==> config.mk <==
export PLATFORM = asap7
export DESIGN_NAME = vid_timing_gen
export DESIGN_NICKNAME = d
export VERILOG_FILES = /design/src/rtl/vid_timing_gen_pkg.sv /design/src/rtl/vid_pattern_gen.sv /design/src/rtl/vid_timing_gen.sv
export SDC_FILE = /design/constraint.sdc
export NUM_CORES = 1
export LEC_CHECK = 0
export BUFFER_PORTS_ARGS = -buffer_cell BUFx4_ASAP7_75t_R
export CAP_MARGIN = 20
export CORE_MARGIN = 2
export CORE_UTILIZATION = 60
export CORNER = WC
export CTS_CLUSTER_SIZE = 28
export DETAILED_ROUTE_END_ITERATION = 12
export PLACE_DENSITY = 0.89
export SLEW_MARGIN = 10
export SYNTH_ARGS = -nofsm -noshare
export SYNTH_HDL_FRONTEND = slang
export SYNTH_SLANG_ARGS = --single-unit
==> constraint.sdc <==
# times in ps, capacitances in fF
create_clock -name i_clk -period 1750 [get_ports i_clk]
set_input_delay 0 -clock i_clk [delete_from_list [all_inputs] [get_ports i_clk]]
set_output_delay 0 -clock i_clk [all_outputs]
set_load 10 [all_outputs]
==> src/rtl/vid_timing_gen_pkg.sv <==
// Shared video definitions for the timing generator and the stream-side
// lock checker.
//   vid_mode_t     : one axis of a mode line (active, end of front porch,
//                    end of sync, total), 16 bits per field.
//   vid_pattern_e  : test-pattern select.
//   vid_mode_valid : 0 < width <= front <= sync <= raw.
//   vid_bar_color  : colour of colour-bar k (bar 0 white, bar 7 black).
package vid_timing_gen_pkg;

  localparam int unsigned VID_POS_W = 16;
  localparam int unsigned VID_PIX_W = 24;

  typedef struct packed {
    logic [VID_POS_W-1:0] width;
    logic [VID_POS_W-1:0] front;
    logic [VID_POS_W-1:0] sync;
    logic [VID_POS_W-1:0] raw;
  } vid_mode_t;

  typedef enum logic [1:0] {
    PAT_SOLID    = 2'd0,
    PAT_GRADIENT = 2'd1,
    PAT_CHECKER  = 2'd2,
    PAT_BARS     = 2'd3
  } vid_pattern_e;

  function automatic logic vid_mode_valid(input vid_mode_t m);
    return (m.width != '0) &&
           (m.width <= m.front) &&
           (m.front <= m.sync) &&
           (m.sync  <= m.raw);
  endfunction

  function automatic logic [VID_PIX_W-1:0] vid_bar_color(input logic [2:0] k);
    return {{8{~k[2]}}, {8{~k[1]}}, {8{~k[0]}}};
  endfunction

endpackage

==> src/rtl/vid_pattern_gen.sv <==
// Test-pattern source for the timing generator.
//   i_clk, i_reset : pixel clock, asynchronous active-high reset.
//   i_hpos, i_vpos : current raster counters (vpos low byte only).
//   i_width        : latched active width, sets the colour-bar length.
//   i_pattern      : pattern select (solid/gradient/checker/bars).
//   i_color        : solid colour, RGB 8:8:8.
//   o_pixel        : combinational pixel for the current counters; the
//                    caller registers it and blanks it outside active video.
module vid_pattern_gen
  import vid_timing_gen_pkg::*;
(
  input  logic        i_clk,
  input  logic        i_reset,
  input  logic [15:0] i_hpos,
  input  logic [7:0]  i_vpos,
  input  logic [15:0] i_width,
  input  logic [1:0]  i_pattern,
  input  logic [23:0] i_color,
  output logic [23:0] o_pixel
);

  logic [15:0] w_bar_len;
  logic [15:0] r_sub;
  logic [2:0]  r_k;
  logic [15:0] w_sub;
  logic [2:0]  w_k;
  logic [15:0] w_sub_nxt;
  logic [2:0]  w_k_nxt;
  logic [2:0]  w_bar_k;
  logic [7:0]  w_hb;
  logic [7:0]  w_vb;

  assign w_bar_len = i_width >> 3;
  assign w_hb      = i_hpos[7:0];
  assign w_vb      = i_vpos;

  // r_sub/r_k hold the bar state that belongs to the current hpos; at the
  // start of each line they are overridden so a stale value from the
  // previous line (or a previous mode) never leaks into bar 0.
  always_comb begin
    w_sub     = r_sub;
    w_k       = r_k;
    if (i_hpos == 16'd0) begin
      w_sub = 16'd0;
      w_k   = 3'd0;
    end
    w_sub_nxt = w_sub + 16'd1;
    w_k_nxt   = w_k;
    if (w_sub_nxt == w_bar_len) begin
      w_sub_nxt = 16'd0;
      if (w_k != 3'd7) begin
        w_k_nxt = w_k + 3'd1;
      end
    end
  end

  always_ff @(posedge i_clk or posedge i_reset) begin
    if (i_reset) begin
      r_sub <= 16'd0;
      r_k   <= 3'd0;
    end else begin
      r_sub <= w_sub_nxt;
      r_k   <= w_k_nxt;
    end
  end

  // Bars narrower than one pixel are impossible, so tiny widths fall back
  // to one bar per pixel.
  assign w_bar_k = (i_width < 16'd8) ? i_hpos[2:0] : w_k;

  always_comb begin
    o_pixel = 24'h000000;
    case (vid_pattern_e'(i_pattern))
      PAT_SOLID:    o_pixel = i_color;
      PAT_GRADIENT: o_pixel = {w_hb, w_vb, w_hb ^ w_vb};
      PAT_CHECKER:  o_pixel = (w_hb[4] ^ w_vb[4]) ? 24'hffffff : 24'h000000;
      PAT_BARS:     o_pixel = vid_bar_color(w_bar_k);
      default:      o_pixel = 24'h000000;
    endcase
  end

endmodule

==> src/rtl/vid_timing_gen.sv <==
// Raster video timing generator with test-pattern pixel source.
//   i_clk, i_reset      : pixel clock, asynchronous active-high reset.
//   i_width..i_raw_width: horizontal mode line (active, end of front porch,
//                         end of sync, total), in pixels.
//   i_height..i_raw_height: vertical mode line, in lines.
//   i_pattern, i_color  : test-pattern select and solid colour.
//   o_pix_valid, o_hsync, o_vsync, o_pixel : timing and pixel outputs,
//                         registered one cycle behind the counters.
//   o_hpos, o_vpos      : raster position of the current output.
//   o_sof               : first active pixel of a frame.
//   o_mode_err          : latched mode is invalid; generator idles.
// The mode line is only sampled at the end of a frame (or continuously
// while the latched mode is invalid), so mid-frame edits never tear a frame.
module vid_timing_gen
  import vid_timing_gen_pkg::*;
#(
  parameter logic OPT_INVERT_HSYNC = 1'b0,
  parameter logic OPT_INVERT_VSYNC = 1'b0
) (
  input  logic        i_clk,
  input  logic        i_reset,
  input  logic [15:0] i_width,
  input  logic [15:0] i_hfront,
  input  logic [15:0] i_hsync,
  input  logic [15:0] i_raw_width,
  input  logic [15:0] i_height,
  input  logic [15:0] i_vfront,
  input  logic [15:0] i_vsync,
  input  logic [15:0] i_raw_height,
  input  logic [1:0]  i_pattern,
  input  logic [23:0] i_color,
  output logic        o_pix_valid,
  output logic        o_hsync,
  output logic        o_vsync,
  output logic [23:0] o_pixel,
  output logic [15:0] o_hpos,
  output logic [15:0] o_vpos,
  output logic        o_sof,
  output logic        o_mode_err
);

  vid_mode_t   w_hmode_in;
  vid_mode_t   w_vmode_in;
  vid_mode_t   r_hmode;
  vid_mode_t   r_vmode;
  logic [15:0] r_hcnt;
  logic [15:0] r_vcnt;
  logic        w_mode_ok;
  logic        w_h_last;
  logic        w_v_last;
  logic        w_load;
  logic        w_pix_valid;
  logic        w_hs_act;
  logic        w_vs_act;
  logic        w_sof;
  logic [23:0] w_pat_pixel;

  assign w_hmode_in = {i_width, i_hfront, i_hsync, i_raw_width};
  assign w_vmode_in = {i_height, i_vfront, i_vsync, i_raw_height};

  assign w_mode_ok  = vid_mode_valid(r_hmode) && vid_mode_valid(r_vmode);
  assign o_mode_err = ~w_mode_ok;

  assign w_h_last   = (r_hcnt == (r_hmode.raw - 16'd1));
  assign w_v_last   = (r_vcnt == (r_vmode.raw - 16'd1));

  // While invalid the registers track the inputs every cycle, so a fix to
  // the mode line takes effect on the very next clock.
  assign w_load     = (w_h_last && w_v_last) || !w_mode_ok;

  always_ff @(posedge i_clk or posedge i_reset) begin
    if (i_reset) begin
      r_hmode <= '0;
      r_vmode <= '0;
    end else if (w_load) begin
      r_hmode <= w_hmode_in;
      r_vmode <= w_vmode_in;
    end
  end

  // Counters are pinned at 0 whenever the latched mode is invalid, which
  // also gives the restart at (0,0) when an invalid mode becomes valid.
  always_ff @(posedge i_clk or posedge i_reset) begin
    if (i_reset) begin
      r_hcnt <= 16'd0;
      r_vcnt <= 16'd0;
    end else if (!w_mode_ok) begin
      r_hcnt <= 16'd0;
      r_vcnt <= 16'd0;
    end else if (w_h_last) begin
      r_hcnt <= 16'd0;
      r_vcnt <= w_v_last ? 16'd0 : (r_vcnt + 16'd1);
    end else begin
      r_hcnt <= r_hcnt + 16'd1;
    end
  end

  // Decode of the current counter position.
  always_comb begin
    w_pix_valid = w_mode_ok &&
                  (r_hcnt < r_hmode.width) && (r_vcnt < r_vmode.width);
    w_hs_act    = w_mode_ok &&
                  (r_hcnt >= r_hmode.front) && (r_hcnt < r_hmode.sync);
    w_vs_act    = w_mode_ok &&
                  (r_vcnt >= r_vmode.front) && (r_vcnt < r_vmode.sync);
    w_sof       = w_pix_valid && (r_hcnt == 16'd0) && (r_vcnt == 16'd0);
  end

  vid_pattern_gen u_pattern (
    .i_clk     (i_clk),
    .i_reset   (i_reset),
    .i_hpos    (r_hcnt),
    .i_vpos    (r_vcnt[7:0]),
    .i_width   (r_hmode.width),
    .i_pattern (i_pattern),
    .i_color   (i_color),
    .o_pixel   (w_pat_pixel)
  );

  // Output register stage: everything lags the counters by one cycle.
  always_ff @(posedge i_clk or posedge i_reset) begin
    if (i_reset) begin
      o_pix_valid <= 1'b0;
      o_hsync     <= OPT_INVERT_HSYNC;
      o_vsync     <= OPT_INVERT_VSYNC;
      o_pixel     <= 24'h000000;
      o_hpos      <= 16'd0;
      o_vpos      <= 16'd0;
      o_sof       <= 1'b0;
    end else begin
      o_pix_valid <= w_pix_valid;
      o_hsync     <= w_hs_act ^ OPT_INVERT_HSYNC;
      o_vsync     <= w_vs_act ^ OPT_INVERT_VSYNC;
      o_pixel     <= w_pix_valid ? w_pat_pixel : 24'h000000;
      o_hpos      <= r_hcnt;
      o_vpos      <= r_vcnt;
      o_sof       <= w_sof;
    end
  end

endmodule

; ---- Word-level counts from Yosys, hierarchy flattened
; Index checks and enable logic that the tools add are counted.
[totals]
romBits = 0
mem_count = 0
reg_bits = 239
mem_bits_rw = 0
inputBits = 156
output_inout_bits = 61
wordCells = 89
latchBits = 0
[op_classes]
n_mux = 14
bitwise = 6
addsub = 6
div = 0
eq_ne = 8
magnitude_cmp = 13
n_reduce_logical = 23
n_shift = 0
n_mul = 0
[op_table]
columns = operator, n
row1 = $mux 16, 7
row2 = $le 16x16->1, 6
row3 = $pmux 24 s4, 1
row4 = $lt 16x16->1, 4
row5 = $add 16x1->16 const B, 3
row6 = $mux 24, 2
row7 = $eq 16x16->1, 2
row8 = $ge 16x16->1, 2
row9 = $logic_not 16->1, 2
row10 = $reduce_bool 16->1, 2
row11 = $sub 16x1->16 const B, 2
row12 = $eq 16x13->1, 1
row13 = $logic_and 1x1->1, 16
row14 = $lt 16x4->1 const B, 1
row15 = $mux 3, 4
row16 = $xor 8x8->8, 1
row17 = $eq 2x2->1 const B, 2
row18 = $not 1->1, 4
row19 = $add 3x1->3 const B, 1
row20 = $ne 3x3->1 const B, 1
row21 = $eq 2x1->1 const B, 1
row22 = $logic_not 2->1, 1
row23 = $ne 2x1->1 const B, 1
row24 = $logic_not 1->1, 1
row25 = other kinds (2), 2

; ---- Logic depth before layout (Yosys ltp)
; Gate-level depths: netlist (run 1).
[logic_depth]
depth_word = 9
mapped_depth = 14

; ---- By module
; Synthesis (run 1) repeated with hierarchy kept, for this count alone.
[hier_totals]
cells_unflattened = 1787
area_unflattened_um2 = 243.107
[modules_own_cells]
columns = mod, n_inst, area_per_inst_um2, seq_area_each_um2, cells_each
row1 = vid_timing_gen, 1, 210.142, 83.398, 1501
row2 = vid_pattern_gen, 1, 32.965, 7.203, 286

; ---- Worst setup path before layout (run 1)
; OpenSTA, ideal clock, no wires.
[synth_path]
path_type = reg2reg
from = register r_vmode[46] (netlist name)
to = register o_pixel[6]
path_stages_with_launch = 13
n_path_buf = 2
period_less_slack_ps = 728.4
required_time_ps = 1716.7
t_arrival_ps = 695.2
slack_ps = 1021.6
cell_sequence = DFFASRHQNx1 XNOR2x2 OA211x2 OA211x2 AO221x1 AO221x1 OA211x2 OR3x1 NOR2x1 OA211x2 BUFx2 OA211x2 BUFx2
[synth_via]
elab_chain_cells = 8
elab_cells_between_ends = 9
[synth_lines]
columns = element, line_no
row1 = from (decl), vid_timing_gen.sv:45  ; vid_mode_t r_vmode;
row2 = from (signal assigned), vid_timing_gen.sv:77  ; r_vmode <= w_vmode_in;
row3 = $le 16x16->1, vid_timing_gen_pkg.sv:29  ; (m.width <= m.front) &&
row4 = $logic_and 1x1->1, vid_timing_gen_pkg.sv:28  ; return (m.width != '0) &&
row5 = $logic_and 1x1->1 (*), vid_timing_gen_pkg.sv:29
row6 = $logic_and 1x1->1 (*), vid_timing_gen_pkg.sv:30  ; (m.front <= m.sync) &&
row7 = $logic_and 1x1->1 (*), vid_timing_gen.sv:61  ; assign w_mode_ok = vid_mode_valid(r_hmode) && vid_mode_valid(r_vmode);
row8 = $logic_and 1x1->1 (*), vid_timing_gen.sv:100  ; w_pix_valid = w_mode_ok &&
row9 = $logic_and 1x1->1 (*), vid_timing_gen.sv:101  ; (r_hcnt < r_hmode.width) && (r_vcnt < r_vmode.width);
row10 = $mux 24 (*), vid_timing_gen.sv:134  ; o_pixel <= w_pix_valid ? w_pat_pixel : 24'h000000;
row11 = to (signal assigned), vid_timing_gen.sv:134
row12 = to (decl), vid_timing_gen.sv:35  ; output logic [23:0] o_pixel,
; Every way passes the cells marked *; elsewhere a longest branch is shown, timed or not.
; A chain may end at the register's enable or synchronous reset.

; ---- Worst setup path in the final report (run 1)
[layout_path]
from = register r_vmode[1] (netlist name)
to = register r_hmode[45] (netlist name)
[layout_via]
elab_chain_cells = 5
elab_cells_between_ends = 8
[layout_lines]
columns = element, line_no
row1 = "parallel branches: the longest is 4 deep, another holds $sub 16x1->16", n/a
row2 = $logic_or 1x1->1 (*), vid_timing_gen.sv:69  ; assign w_load = (w_h_last && w_v_last) || !w_mode_ok;
row3 = to (signal assigned), vid_timing_gen.sv:76  ; r_hmode <= w_hmode_in;
row4 = to (decl), vid_timing_gen.sv:44  ; vid_mode_t r_hmode;
; Every way passes the cells marked *.

==> results, run 1 <==
- The longest clock path from root to sink contains 3 buffers.
- The worst-case vdd ir drop is 1.47 mV.
- The routed length on M2 is 2.11 mm.
- The number of remaining DRC errors is 0.
- The predominant post-synthesis flop cell is DFFASRHQNx1_ASAP7_75t_R.
- The first global-routing pass estimated 10.4 mm of wire.
- The transition time of the tightest slew-check pin is 283 ps.
- Entering global routing, the biggest net connects 112 pins.
- The average detailed-routed wire length per instance is 2.73 µm.
- The M3 wire length is 4.19 mm.
- The die area is 572 µm².
- The total overflow left after global routing is 0.
- The most critical setup path has its endpoint at r_hmode[45]$_DFFE_PP0P_.
- After synthesis the cells add up to 238 µm².
- The floorplan has 73 rows.
- The x dimension of the die is 23.9 µm.
- Global routing used 14.1% of the available tracks.
- The finished layout holds 3,026 standard cells, fillers aside.
- Setup total negative slack on the finished layout was measured at 0 ps.
- Dividing the detail-routed via count by the number of cells gives 7.76.
- In this run, placement finished with an instance count of 2,238.
- After clock tree synthesis, the clock-pin slew on the worst setup and hold paths is 29 ps.
- Counting flops and latches in the post-synthesis netlist gives 239.
- The detailed router finished its first iteration with 687 violations.
- In this run the worst path has a maximum fanout of 67.
- The clock tree skew after final layout is 18.1 ps.
- The later pin in the worst-skew pair is clocked with a latency of 162 ps.
- For this run, the post-layout net count is 3,015.
- The worst reg2reg path startpoint is r_vmode[1]$_DFFE_PP0P_.
- The setup check on the worst reg-to-reg path leaves a slack of 776 ps.
- The class of the most critical setup path is register to register.
- The final critical-path required period is 974 ps.
- The run finished with clean final reports.
- The number of maximum-capacitance violations is 0.
- The final hold violation count is 0.
- The placed wire-length estimate after detailed placement is 4.61 mm.
- In this run the tool buffered the top-level ports with 216 buffer cells.
- After detailed routing, the total wire length is 8.26 mm.
- At the worst endpoint, the required time is 1873 ps.
- The final max-slew violation count is 0.
- Setup violations remaining at the end of the flow were counted as 0.
- The library cell with the largest summed area after synthesis is DFFASRHQNx1_ASAP7_75t_R.
- The number of global-route vias before repair is 19,300.
- The routed layout has 23,500 vias.
- The die boundary height is 23.9 µm.
- Dividing the final minimum period by the clock period gives 55.6%.
- The weighted congestion reported at the end of routability-driven placement is 0.620.
- Averaged over all synthesized cells, the footprint is 0.136 µm².
- Counting every sink on the clock net gives 239.
- The worst slew margin relative to its limit is 11.7%.
- The synthesis-to-layout area growth is 38.2%.
- For this configuration, the core starts out at a cell density of 61.0%.
- The peak clock frequency supported by timing is 1.03 GHz.
- The number of distinct library cells after synthesis is 45.
- The post-route netlist has 53.6% of its cells at a drive strength greater than 1.
- Tracing the worst setup path back leads to its startpoint at r_vmode[1]$_DFFE_PP0P_.
- The total power divided by cell area is 2370 nW/µm².
- For this run, the register share of the synthesized area comes to 38.1%.
- The share of flip-flops with an asynchronous set or reset is 100%.
- Summed over its instances, the top area cell type makes up 38.1% of the synthesized netlist area.
- The number of nets with antenna violations after detailed routing is 0.
- CTS built an H-tree with a depth of 1.
- Yosys instantiated no cell more often than DFFASRHQNx1_ASAP7_75t_R.
- Wire segments on M4 add up to 1.40 mm in the final route.
- Before antenna repair, the detailed router went through 9 iterations.
- The number of clock buffers added by TritonCTS is 30.
- The total of fill cells in the finished design is 1,337.
- TritonCTS built the clock tree.
- By area the synthesized netlist is led by DFFASRHQNx1_ASAP7_75t_R, XNOR2x2_ASAP7_75t_R, AO21x1_ASAP7_75t_R, AND2x2_ASAP7_75t_R, OA211x2_ASAP7_75t_R.
- At the worst endpoint, the arrival time is 1097 ps.
- The worst hold path belongs to the class input port to register.
- The I/O pin count is 217.
- The leakage power summed over all cells is 3800 nW.
- STA classifies the critical path endpoint as a register.
- The count of synthesis-stage warnings from yosys is 1.
- The clock root buffer is BUFx4_ASAP7_75t_R.
- The number of cells on the worst reg-to-reg path is 12.
- Synthesis handed over a netlist of 1,748 instances.
- The placeable core region is 391 µm².
- 0 antenna diodes ended up in the layout.
- Setup repair after global routing left no endpoint under its margin.
- STA classifies the critical path startpoint as a register.
- Counting instances in the post-synthesis netlist gives the leading cell types as DFFASRHQNx1_ASAP7_75t_R, INVx1_ASAP7_75t_R, AO21x1_ASAP7_75t_R.
- The end of the worst register-to-register path is r_hmode[45]$_DFFE_PP0P_.
-- final cells by class --
| type | instances | area (µm²) | share of cell area [%] |
|---|---|---|---|
| Inverter | 218 | 9.58 | 2.91 |
| Tie cell | 239 | 10.5 | 3.18 |
| Clock buffer | 50 | 7.95 | 2.42 |
| Clock inverter | 3 | 0.219 | 0.0665 |
| Multi-Input combinational cell | 1169 | 128 | 39.1 |
| Tap cell | 146 | 4.26 | 1.29 |
| Timing Repair Buffer | 962 | 77.4 | 23.5 |
| Sequential cell | 239 | 90.6 | 27.5 |
-- cells in the final DEF (no fill, tap or decap), drive strengths merged, types with 4 or more instances in the layout --
master / count
BUF: 1012
DFFASRHQN: 239
TIEHI: 239
INV: 221
AO21: 196
AND2: 189
XNOR2: 109
OA211: 83
NAND2: 70
AND3: 59
NOR2: 51
OR3: 50
AO22: 44
OA21: 39
MAJ: 35
XOR2: 33
AND4: 28
AO221: 24
OAI21: 23
AOI22: 22
OR2: 21
AND5: 17
OR4: 16
AOI21: 11
AOI211: 8
AO32: 7
AO211: 6
AO31: 4
OR5: 4
-- worst min path at each step --
stage / start / cells after the start / slack [ps] / endpoint
after detailed placement: i_vfront[9] / 2 / 48 / r_vmode[41]$_DFFE_PP0P_
after global routing: i_width[14] / 7 / 9 / r_hmode[62]$_DFFE_PP0P_
final: i_width[14] / 7 / 13 / r_hmode[62]$_DFFE_PP0P_
after floorplan: i_raw_width[12] / 1 / 11 / r_hmode[12]$_DFFE_PP0P_
after CTS: i_raw_height[4] / 5 / -42 / r_vmode[4]$_DFFE_PP0P_
after global placement: i_raw_height[14] / 2 / 48 / r_vmode[14]$_DFFE_PP0P_
-- timing repair --
action,CTS,global route
setup buffers,0,0
hold buffers,459,274
endpoints found under the hold margin,200,134
-- logic make-up (layout without fill, tap and decap cells) --
| logic type | Yosys count | count (layout) | share of synthesized area (%) |
|---|---|---|---|
| AOI/OAI and AO/OA | 481 | 481 | 22.9 |
| xor gates and xnor gates | 142 | 142 | 9.58 |
| adders and majority gates | 35 | 35 | 1.93 |
| buffers and inverters | 339 | 1233 | 7.97 |
| DFF | 239 | 239 | 38.1 |
| other | 1 | 239 | 0.0184 |
| and+or+nand+nor | 511 | 511 | 19.6 |
-- critical path, stage by stage (launching register included) --
cell	delay, ps
DFFASRHQNx1_ASAP7_75t_R	134
AND4x1_ASAP7_75t_R	95
AND4x1_ASAP7_75t_R	82
AND5x1_ASAP7_75t_R	80
OR3x1_ASAP7_75t_R	37
NAND2x1_ASAP7_75t_R	17
AND5x1_ASAP7_75t_R	33
OA211x2_ASAP7_75t_R	61
NOR3x1_ASAP7_75t_R	86
BUFx3_ASAP7_75t_R	141
AND2x2_ASAP7_75t_R	71
AO21x1_ASAP7_75t_R	27
BUFx2_ASAP7_75t_R	31
-- layer usage --
metal / share of wire, % / global-route usage (%)
M7: 0.085 / 0
M2: 26 / 30.2
M4: 17 / 3.78
M5: 6.6 / 3.48
M3: 51 / 31.0
M6: 0.061 / 0
-- state kept, by name (all words and copies together) (netlist names) --
signal and count:
r_hcnt 16, o_pixel 24, r_hmode 64, u_pattern.r_k 3, o_pix_valid 1, o_hsync 1
r_vmode 64, u_pattern.r_sub 16, o_vsync 1, o_hpos 16, r_vcnt 16, o_vpos 16
o_sof 1
-- stage by stage --
| stage | cell area, µm² | setup slack (ps) | utilization [%] | power (mW) | hold slack (ps) |
|---|---|---|---|---|---|
| after floorplan | 249 | 590 | - | 0.531 | 10.6 |
| after CTS | 308 | 817 | 78.9 | 0.729 | -42.1 |
| final | 329 | 776 | 84.2 | 0.778 | 13.1 |
| after detailed placement | 266 | 848 | 68.2 | 0.574 | 48.4 |
| after global placement | 266 | 858 | 68.2 | 0.566 | 48.1 |
| after global routing | 329 | 775 | 84.2 | 0.790 | 8.74 |
-- power by group --
| part | internal, mW | switching [mW] | total, mW |
|---|---|---|---|
| Sequential | 0.155 | 0.0689 | 0.224 |
| Combinational | 0.236 | 0.197 | 0.437 |
| Clock | 0.0677 | 0.0498 | 0.118 |
| Total | 0.459 | 0.316 | 0.778 |
Power figures use the tool's default switching activity.
==> inputs of run 2 (changes only) <==
--- a/config.mk
+++ b/config.mk
@@ -5,14 +5,15 @@
 export SDC_FILE = /design/constraint.sdc
 export NUM_CORES = 1
 export LEC_CHECK = 0
+export ABC_AREA = 1
 export BUFFER_PORTS_ARGS = -buffer_cell BUFx4_ASAP7_75t_R
 export CAP_MARGIN = 20
 export CORE_MARGIN = 2
-export CORE_UTILIZATION = 60
+export CORE_UTILIZATION = 55
 export CORNER = WC
 export CTS_CLUSTER_SIZE = 28
 export DETAILED_ROUTE_END_ITERATION = 12
-export PLACE_DENSITY = 0.89
+export PLACE_DENSITY = 0.86
 export SLEW_MARGIN = 10
 export SYNTH_ARGS = -nofsm -noshare
 export SYNTH_HDL_FRONTEND = slang
==> constraint.sdc (replaced) <==
# times in ps, capacitances in fF
create_clock -name i_clk -period 800 [get_ports i_clk]
set_input_delay 0 -clock i_clk [delete_from_list [all_inputs] [get_ports i_clk]]
set_output_delay 0 -clock i_clk [all_outputs]
set_load 10 [all_outputs]
==> run 2 against run 1 <==
  * First-iteration DRC count is 16% lower
  * Design area is 15% higher
  * Clock power is 92% higher
  * Non-clock buffer count is 32 lower
  * Sequential power is 5% lower
  * Global-route usage is 0.86 points lower
  * Synthesized cell count is 26% higher
  * Sequential cell count stayed put
  * Maximum frequency is 26% higher
==> results, run 2 <==
- Run status: finished clean (unchanged).
- The leakage power summed over all cells is 4940 nW (was 3800 nW).
- Biggest registers after layout: r_hmode (64), r_vmode (64), o_pixel (24) (unchanged).
- The post-route clock period utilization was 96.8% (was 55.6%).
- The clock tree from TritonCTS was built (unchanged).
- The number of levels in the clock H-tree was 1 (unchanged).
- The final max-slew violation count was 0 (unchanged).
- The endpoint arrival time on the critical path came to 860 ps (was 1097 ps).
- The library cell with the largest summed area after synthesis is DFFASRHQNx1_ASAP7_75t_R (unchanged).
- The number of remaining DRC errors is 0 (unchanged).
- The flop and latch count out of synthesis came to 239 (unchanged).
- The worst slew margin relative to its limit is 25.0% (was 11.7%).
- The class of the most critical setup path was register to register (unchanged).
- The cell internal power dissipation is 0.373 mW (was 0.459 mW).
- The wire length of the first global-routing pass is 12.5 mm (was 10.4 mm).
- The dominant cell by count in the synthesized netlist is NAND2x1_ASAP7_75t_R (was DFFASRHQNx1_ASAP7_75t_R).
- The gate count after technology mapping is 2,204 (was 1,748).
- The total power divided by cell area came to 1390 nW/µm² (was 2370 nW/µm²).
- The number of distinct library cells after synthesis is 44 (was 45).
- The predominant post-synthesis flop cell is DFFASRHQNx1_ASAP7_75t_R (unchanged).
- The count of TritonRoute iterations in the first routing pass is 4 (was 9).
- The combinational fraction of design power is 16.5% (was 56.1%).
- The via-per-instance ratio is 7.21 (was 7.76).
- The I/O pin count is 217 (unchanged).
- The share of flip-flops with an asynchronous set or reset was 100% (unchanged).
- The number of buffer cells added on primary ports is 216 (unchanged).
- The global-route congestion overflow total is 0 (unchanged).
- The initial core utilization is 56.0% (was 61.0%).
- The die area is 728 µm² (was 572 µm²).
- The synthesis-to-layout area growth is 29.9% (was 38.2%).
- The average detailed-routed wire length per instance is 2.43 µm (was 2.73 µm).
- The x dimension of the die came to 27.0 µm (was 23.9 µm).
- The number of sinks on the clock net is 239 (unchanged).
- The placed wire-length estimate after detailed placement is 5.72 mm (was 4.61 mm).
- The number of nets with antenna violations after detailed routing was 0 (unchanged).
- The final net count was 3,421 (was 3,015).
- The minimum setup slack in the final design is 25.6 ps (was 776 ps).
- The floorplan row count is 84 (was 73).
- The count of synthesis-stage warnings from yosys came to 1 (unchanged).
- The total area of sequential cells was 90.6 µm² (unchanged).
- The peak clock frequency supported by timing is 1.29 GHz (was 1.03 GHz).
- The area occupied by multi-input gates came to 174 µm² (was 128 µm²).
- The setup slack after placement is 23.5 ps (was 848 ps).
- The share of power burned in the clock network was 43.0% (was 15.1%).
- The share of the yosys chip area belonging to registers is 31.2% (was 38.1%).
- The largest buffer count on any clock path came to 3 (unchanged).
- The number of buffers created by CTS is 16 (was 30).
- The die boundary height is 27.0 µm (was 23.9 µm).
- The worst-case hold slack was 1.56 ps (was 13.1 ps).
- The clock tree skew after final layout is 12.9 ps (was 18.1 ps).
- The average size of a mapped cell is 0.132 µm² (was 0.136 µm²).
- The post-route setup TNS is 0 ps (unchanged).
- The endpoint class of the critical path was a register (unchanged).
- The placeable core region is 519 µm² (was 391 µm²).
- The clock latency on the worst-skew pair was 125 ps (was 162 ps).
- The weighted congestion reported at the end of routability-driven placement came to 0.597 (was 0.620).
- The total detailed-routing wirelength is 8.36 mm (was 8.26 mm).
- The clock transition at the registers of the reported paths is 24 ps (was 29 ps).
- The switching share of power was 28.2% (was 40.6%).
- The highest fanout seen on the critical path was 23 (was 67).
- Commonest cells in the synthesized netlist: NAND2x1_ASAP7_75t_R, INVx1_ASAP7_75t_R, DFFASRHQNx1_ASAP7_75t_R (was DFFASRHQNx1_ASAP7_75t_R, INVx1_ASAP7_75t_R, AO21x1_ASAP7_75t_R).
- Leading cell types by total area after synthesis: DFFASRHQNx1_ASAP7_75t_R, NAND2x1_ASAP7_75t_R, NAND3x1_ASAP7_75t_R, OAI21x1_ASAP7_75t_R, INVx1_ASAP7_75t_R (was DFFASRHQNx1_ASAP7_75t_R, XNOR2x2_ASAP7_75t_R, AO21x1_ASAP7_75t_R, AND2x2_ASAP7_75t_R, OA211x2_ASAP7_75t_R).
- The proportion of layout cells with a drive suffix above 1 is 38.1% (was 53.6%).
- The number of global-route vias before repair is 23,200 (was 19,300).
- The final hold violation count is 0 (unchanged).
- The cell area after synthesis is 291 µm² (was 238 µm²).
- The commonest non-fill, non-tap cell in the layout was BUFx2_ASAP7_75t_R (unchanged).
- The total number of vias came to 24,800 (was 23,500).
- The required time of the critical path is 886 ps (was 1873 ps).
- The relative contribution of sequential cells to total power is 40.5% (was 28.8%).
- Commonest cells after routing, fill and taps aside: BUFx2_ASAP7_75t_R, NAND2x1_ASAP7_75t_R, INVx1_ASAP7_75t_R, DFFASRHQNx1_ASAP7_75t_R, TIEHIx1_ASAP7_75t_R (was BUFx2_ASAP7_75t_R, DFFASRHQNx1_ASAP7_75t_R, TIEHIx1_ASAP7_75t_R, BUFx4_ASAP7_75t_R, INVx1_ASAP7_75t_R).
- The clock root buffer is BUFx8_ASAP7_75t_R (was BUFx4_ASAP7_75t_R).
- The kind of launch point of the worst setup path is a register (unchanged).
- The number of maximum-capacitance violations is 0 (unchanged).
- The pin count of the biggest net entering global routing is 90 (was 112).
- The top-area cell type share of the netlist area is 31.2% (was 38.1%).
- The worst-case vdd ir drop is 1.32 mV (was 1.47 mV).
- The transition time of the tightest slew-check pin is 240 ps (was 283 ps).
- The total of fill cells in the finished design came to 1,986 (was 1,337).
- The total power was 0.527 mW (was 0.778 mW).
- The switching power total is 0.149 mW (was 0.316 mW).
- The aggregate global-route resource usage is 13.2% (was 14.1%).
- The first-iteration detailed-routing DRC count is 578 (was 687).
- The final critical-path required period is 774 ps (was 974 ps).
- The class of the worst hold path is input port to register (unchanged).
- The final setup violation count is 0 (unchanged).
- The number of antenna diodes is 0 (unchanged).
-- run 2: power groups by stage --
stage          Clock (mW)  Combinational [mW]  Sequential (mW)
4_1_cts             0.223              0.0839            0.213
3_5_place_dp            0              0.0576            0.218
2_1_floorplan           0              0.0311            0.220
3_3_place_gp            0              0.0571            0.218
6_report            0.227              0.0868            0.213
5_1_grt             0.233              0.0898            0.213
-- run 2: cells by family after synthesis --
| family | count (synthesis) | share of synthesized area [%] |
|---|---|---|
| DFF | 239 | 31.2 |
| xor gates and xnor gates | 104 | 5.74 |
| adders and majority gates | 43 | 1.94 |
| other | 1 | 0.0150 |
| and+or+nand+nor | 863 | 31.8 |
| buffers and inverters | 455 | 9.08 |
| AOI/OAI and AO/OA | 499 | 20.2 |
-- run 2: final timing paths --
check,start,end,slack (ps),cells after the start
max,r_hmode[3]$_DFFE_PP0P_,r_vmode[32]$_DFFE_PP0P_,26,14
min,i_width[13],r_hmode[61]$_DFFE_PP0P_,2,6
max reg2reg,r_hmode[3]$_DFFE_PP0P_,r_vmode[32]$_DFFE_PP0P_,26,14
min reg2reg,r_vcnt[10]$_DFFE_PP0P_,o_vpos[10]$_DFF_PP0_,103,1
max in group asynchronous,i_reset,r_hcnt[1]$_DFF_PP0_,616,7
min in group asynchronous,i_reset,r_hmode[32]$_DFFE_PP0P_,12,6
-- run 2: worst max-delay path: stages (launching register included) --
cell and delay, ps:
DFFASRHQNx1_ASAP7_75t_R 108, NAND2x1_ASAP7_75t_R 38, NOR2x2_ASAP7_75t_R 42, NAND3x2_ASAP7_75t_R 49, NOR3x2_ASAP7_75t_R 48, NAND3x2_ASAP7_75t_R 45
INVx1_ASAP7_75t_R 27, OR3x1_ASAP7_75t_R 50, NAND3x1_ASAP7_75t_R 30, NOR2x1_ASAP7_75t_R 28, AOI21x1_ASAP7_75t_R 33, BUFx10_ASAP7_75t_R 51
BUFx3_ASAP7_75t_R 94, OAI21x1_ASAP7_75t_R 34, NAND2x1_ASAP7_75t_R 31
-- run 2: final cells by class --
class / instances / area share [%]
multi-input cells: 1509 / 46.1
flip-flops and latches: 239 / 24.0
repair buffers: 930 / 20.3
inverters: 329 / 3.91
tie cells: 239 / 2.77
clock buffers: 22 / 1.52
well taps: 168 / 1.30
clock inverters: 6 / 0.143
repair inverters: 1 / 0.0232
-- run 2: what timing repair did --
| action | CTS | global route |
|---|---|---|
| hold buffers | 555 | 1 |
| endpoints found under the setup margin | 0 | 158 |
| setup buffers | 0 | 18 |
| endpoints found under the hold margin | 227 | 1 |
-- run 2: per-layer routing --
| layer | global-route usage, % | vias up | wire length [µm] |
|---|---|---|---|
| M1 | - | 9024 | - |
| M2 | 27.2 | 13400 | 2380 |
| M3 | 30.2 | 2160 | 4470 |
| M4 | 3.21 | 282 | 1170 |
| M5 | 3.10 | 0 | 340 |
| M6 | 0 | 0 | 0 |
| M7 | 0 | - | 0 |
-- run 2: metrics by stage --
step	instances	util [%]	instance area (µm²)
after floorplan	2442	-	301
after global placement	2840	63.2	328
after detailed placement	2840	63.2	328
after CTS	3423	72.2	375
after global routing	3443	72.7	378
final	3443	72.7	378
==> inputs of run 3 (changes only) <==
--- a/config.mk
+++ b/config.mk
@@ -9,11 +9,11 @@
 export BUFFER_PORTS_ARGS = -buffer_cell BUFx4_ASAP7_75t_R
 export CAP_MARGIN = 20
 export CORE_MARGIN = 2
-export CORE_UTILIZATION = 55
+export CORE_UTILIZATION = 60
 export CORNER = WC
 export CTS_CLUSTER_SIZE = 28
 export DETAILED_ROUTE_END_ITERATION = 12
-export PLACE_DENSITY = 0.86
+export PLACE_DENSITY = 0.88
 export SLEW_MARGIN = 10
 export SYNTH_ARGS = -nofsm -noshare
 export SYNTH_HDL_FRONTEND = slang
==> constraint.sdc (replaced) <==
# times in ps, capacitances in fF
create_clock -name i_clk -period 850 [get_ports i_clk]
set_input_delay 0 -clock i_clk [delete_from_list [all_inputs] [get_ports i_clk]]
set_output_delay 0 -clock i_clk [all_outputs]
set_load 10 [all_outputs]
==> run 3 against run 2 <==
  * The flow now finishes with violations (setup timing)
  * Critical path depth grew 4
  * Power shrank 5.4%
  * Highest routed layer unchanged
  * Clock skew grew 0.95 ps
  * Setup slack lost 27 ps
  * Cell count shrank 2.1%
  * Wire length grew 1.3%
  * Hold slack gained 1.9 ps
  * Design area shrank 1.6%
  * Combinational power shrank 9.6%
  * Critical path type unchanged
==> results, run 3 (same netlist as run 2, synthesis figures left out) <==
- The commonest non-fill, non-tap cell in the layout is BUFx2_ASAP7_75t_R (unchanged).
- The clock transition at the registers of the reported paths is 24 ps (about the same).
- The switching power total is 0.135 mW (was 0.149 mW).
- The combinational fraction of design power is 15.8% (was 16.5%).
- The number of antenna diodes is 0 (unchanged).
- The global-route congestion overflow total is 0 (unchanged).
- The relative contribution of sequential cells to total power came to 40.3% (was 40.5%).
- The floorplan row count was 80 (was 84).
- The clock latency on the worst-skew pair was 126 ps (was 125 ps).
- The worst slew margin relative to its limit came to 22.9% (was 25.0%).
- The pin count of the biggest net entering global routing is 90 (unchanged).
- The proportion of layout cells with a drive suffix above 1 is 36.7% (was 38.1%).
- The leakage power summed over all cells is 4790 nW (was 4940 nW).
- The checks that failed: setup timing.
- The aggregate global-route resource usage was 14.4% (was 13.2%).
- The cell internal power dissipation is 0.358 mW (was 0.373 mW).
- The share of power burned in the clock network is 43.9% (was 43.0%).
- The number of buffers created by CTS was 16 (unchanged).
- Biggest registers after layout: r_hmode (64), r_vmode (64), o_pixel (24) (unchanged).
- The switching share of power was 27.2% (was 28.2%).
- The kind of launch point of the worst setup path is a register (unchanged).
- The synthesis-to-layout area growth is 27.8% (was 29.9%).
- The final net count is 3,357 (was 3,421).
- The final hold violation count is 0 (unchanged).
- The number of levels in the clock H-tree is 1 (unchanged).
- The final max-slew violation count is 0 (unchanged).
- The via-per-instance ratio is 7.41 (was 7.21).
- The number of remaining DRC errors was 0 (unchanged).
- Commonest cells after routing, fill and taps aside: BUFx2_ASAP7_75t_R, NAND2x1_ASAP7_75t_R, INVx1_ASAP7_75t_R, DFFASRHQNx1_ASAP7_75t_R, TIEHIx1_ASAP7_75t_R (unchanged).
- The total power came to 0.498 mW (was 0.527 mW).
- The clock tree skew after final layout is 13.9 ps (was 12.9 ps).
- The initial core utilization is 61.4% (was 56.0%).
- The die area is 676 µm² (was 728 µm²).
- The cell depth of the worst flop-to-flop path was 18 (was 14).
- The minimum setup slack in the final design is -1.50 ps (was 25.6 ps).
- The number of nets with antenna violations after detailed routing is 0 (unchanged).
- The total detailed-routing wirelength is 8.47 mm (was 8.36 mm).
- The endpoint class of the critical path is a register (unchanged).
- The count of TritonRoute iterations in the first routing pass is 6 (was 4).
- The total number of vias is 25,000 (was 24,800).
- The peak clock frequency supported by timing is 1.17 GHz (was 1.29 GHz).
- The class of the most critical setup path was register to register (unchanged).
- The final critical-path required period is 851 ps (was 774 ps).
- The average detailed-routed wire length per instance came to 2.51 µm (was 2.43 µm).
- The first-iteration detailed-routing DRC count is 511 (was 578).
- The required time of the critical path came to 938 ps (was 886 ps).
- The post-route clock period utilization came to 100% (was 96.8%).
- The wire length of the first global-routing pass was 12.6 mm (was 12.5 mm).
- The placeable core region is 474 µm² (was 519 µm²).
- The number of global-route vias before repair is 23,200 (about the same).
- The number of maximum-capacitance violations is 0 (unchanged).
- Run status: finished with violations (was finished clean).
- The final setup violation count is 2 (was 0).
- The weighted congestion reported at the end of routability-driven placement is 0.612 (was 0.597).
- The number of buffer cells added on primary ports is 216 (unchanged).
- The clock tree from TritonCTS was built (unchanged).
- The transition time of the tightest slew-check pin is 247 ps (was 240 ps).
- The number of instances on the worst hold path was 6 (unchanged).
- The I/O pin count is 217 (unchanged).
- The worst-case vdd ir drop came to 2.05 mV (was 1.32 mV).
- The utilization of the core after routing is 78.5% (was 72.7%).
- The total of fill cells in the finished design came to 1,840 (was 1,986).
- The die boundary height is 26.0 µm (was 27.0 µm).
- The number of sinks on the clock net is 239 (unchanged).
- The placed wire-length estimate after detailed placement is 5.62 mm (was 5.72 mm).
- The class of the worst hold path was input port to register (unchanged).
- The largest buffer count on any clock path was 3 (unchanged).
- The endpoint arrival time on the critical path is 940 ps (was 860 ps).
- The highest fanout seen on the critical path is 37 (was 23).
- The x dimension of the die came to 26.0 µm (was 27.0 µm).
- The clock root buffer is BUFx8_ASAP7_75t_R (unchanged).
- The total power divided by cell area is 1340 nW/µm² (was 1390 nW/µm²).
==> run 3: cell types whose count changed in the layout (fill, tap and decap cells not counted), sizes merged <==
cell,change
INV,-6
BUF,-60
==> run 3: final cells by class <==
type | count | area, µm² | area share (%)
Inverter | 329 | 14.7 | 3.96
Tie cell | 239 | 10.5 | 2.81
Tap cell | 160 | 4.67 | 1.26
Sequential cell | 239 | 90.6 | 24.4
Clock inverter | 1 | 0.0729 | 0.0196
Multi-Input combinational cell | 1509 | 174 | 46.7
Clock buffer | 25 | 6.37 | 1.71
Timing Repair Buffer | 867 | 71.0 | 19.1
==> run 3: per-stage QoR <==
stage	setup WS, ps	hold WS, ps	instance area (µm²)	std cells	TNS, ps
finish	-1.50	3.43	372	3369	-2.18
global route	-15.0	-0.000291	372	3369	-184
CTS	3.62	0.132	370	3350	0
detailed placement	40.1	51.1	324	2780	0
global placement	53.4	50.9	324	2780	0
floorplan	151	9.93	301	2442	0
==> run 3: worst paths after layout <==
| check | slack, ps | to | startpoint |
|---|---|---|---|
| worst min register to register | 113 | r_vmode[44]$_DFFE_PP0P_ | r_vmode[44]$_DFFE_PP0P_ |
| max in group asynchronous | 601 | r_hmode[58]$_DFFE_PP0P_ | i_reset |
| worst min-delay path | 3 | r_hmode[23]$_DFFE_PP0P_ | i_hsync[7] |
| min in group asynchronous | 23 | r_vmode[50]$_DFFE_PP0P_ | i_reset |
| worst max-delay path | -1 | r_vmode[3]$_DFFE_PP0P_ | r_vmode[10]$_DFFE_PP0P_ |
| worst max register to register | -1 | r_vmode[3]$_DFFE_PP0P_ | r_vmode[10]$_DFFE_PP0P_ |
==> run 3: power groups by stage <==
stage / registers [mW] / logic, mW / clock network, mW
6_report: 0.201 / 0.0785 / 0.219
5_1_grt: 0.201 / 0.0814 / 0.225
4_1_cts: 0.201 / 0.0756 / 0.215
3_5_place_dp: 0.205 / 0.0539 / 0
3_3_place_gp: 0.205 / 0.0536 / 0
2_1_floorplan: 0.207 / 0.0295 / 0
==> run 3: metal layers <==
metal / track usage (%) / wire length (µm)
M5: 3.54 / 344
M2: 29.6 / 2370
M7: 0 / 0
M4: 3.41 / 1210
M3: 33.0 / 4550
M6: 0 / 0
==> run 3: timing repair <==
| action | CTS | global route |
|---|---|---|
| endpoints found under the hold margin | 240 | 6 |
| hold buffers | 544 | 6 |
| resized for setup | 0 | 2 |
| setup endpoints to repair | 0 | 106 |
| setup buffers | 0 | 13 |
==> run 3: worst max-delay path: stages (launching register included) <==
cell                     delay, ps
DFFASRHQNx1_ASAP7_75t_R        143
INVx2_ASAP7_75t_R               59
NAND2x1_ASAP7_75t_R             33
OA21x2_ASAP7_75t_R              44
AND4x1_ASAP7_75t_R              49
NAND2x1_ASAP7_75t_R             24
INVx1_ASAP7_75t_R               25
NAND2x1_ASAP7_75t_R             18
AOI21x1_ASAP7_75t_R             31
NOR3x1_ASAP7_75t_R              38
NAND2x2_ASAP7_75t_R             45
AOI21x1_ASAP7_75t_R             29
BUFx6f_ASAP7_75t_R              39
INVx11_ASAP7_75t_R              36
BUFx5_ASAP7_75t_R               80
NAND3x1_ASAP7_75t_R             26
BUFx2_ASAP7_75t_R               36
NAND2x1_ASAP7_75t_R             16
BUFx2_ASAP7_75t_R               31
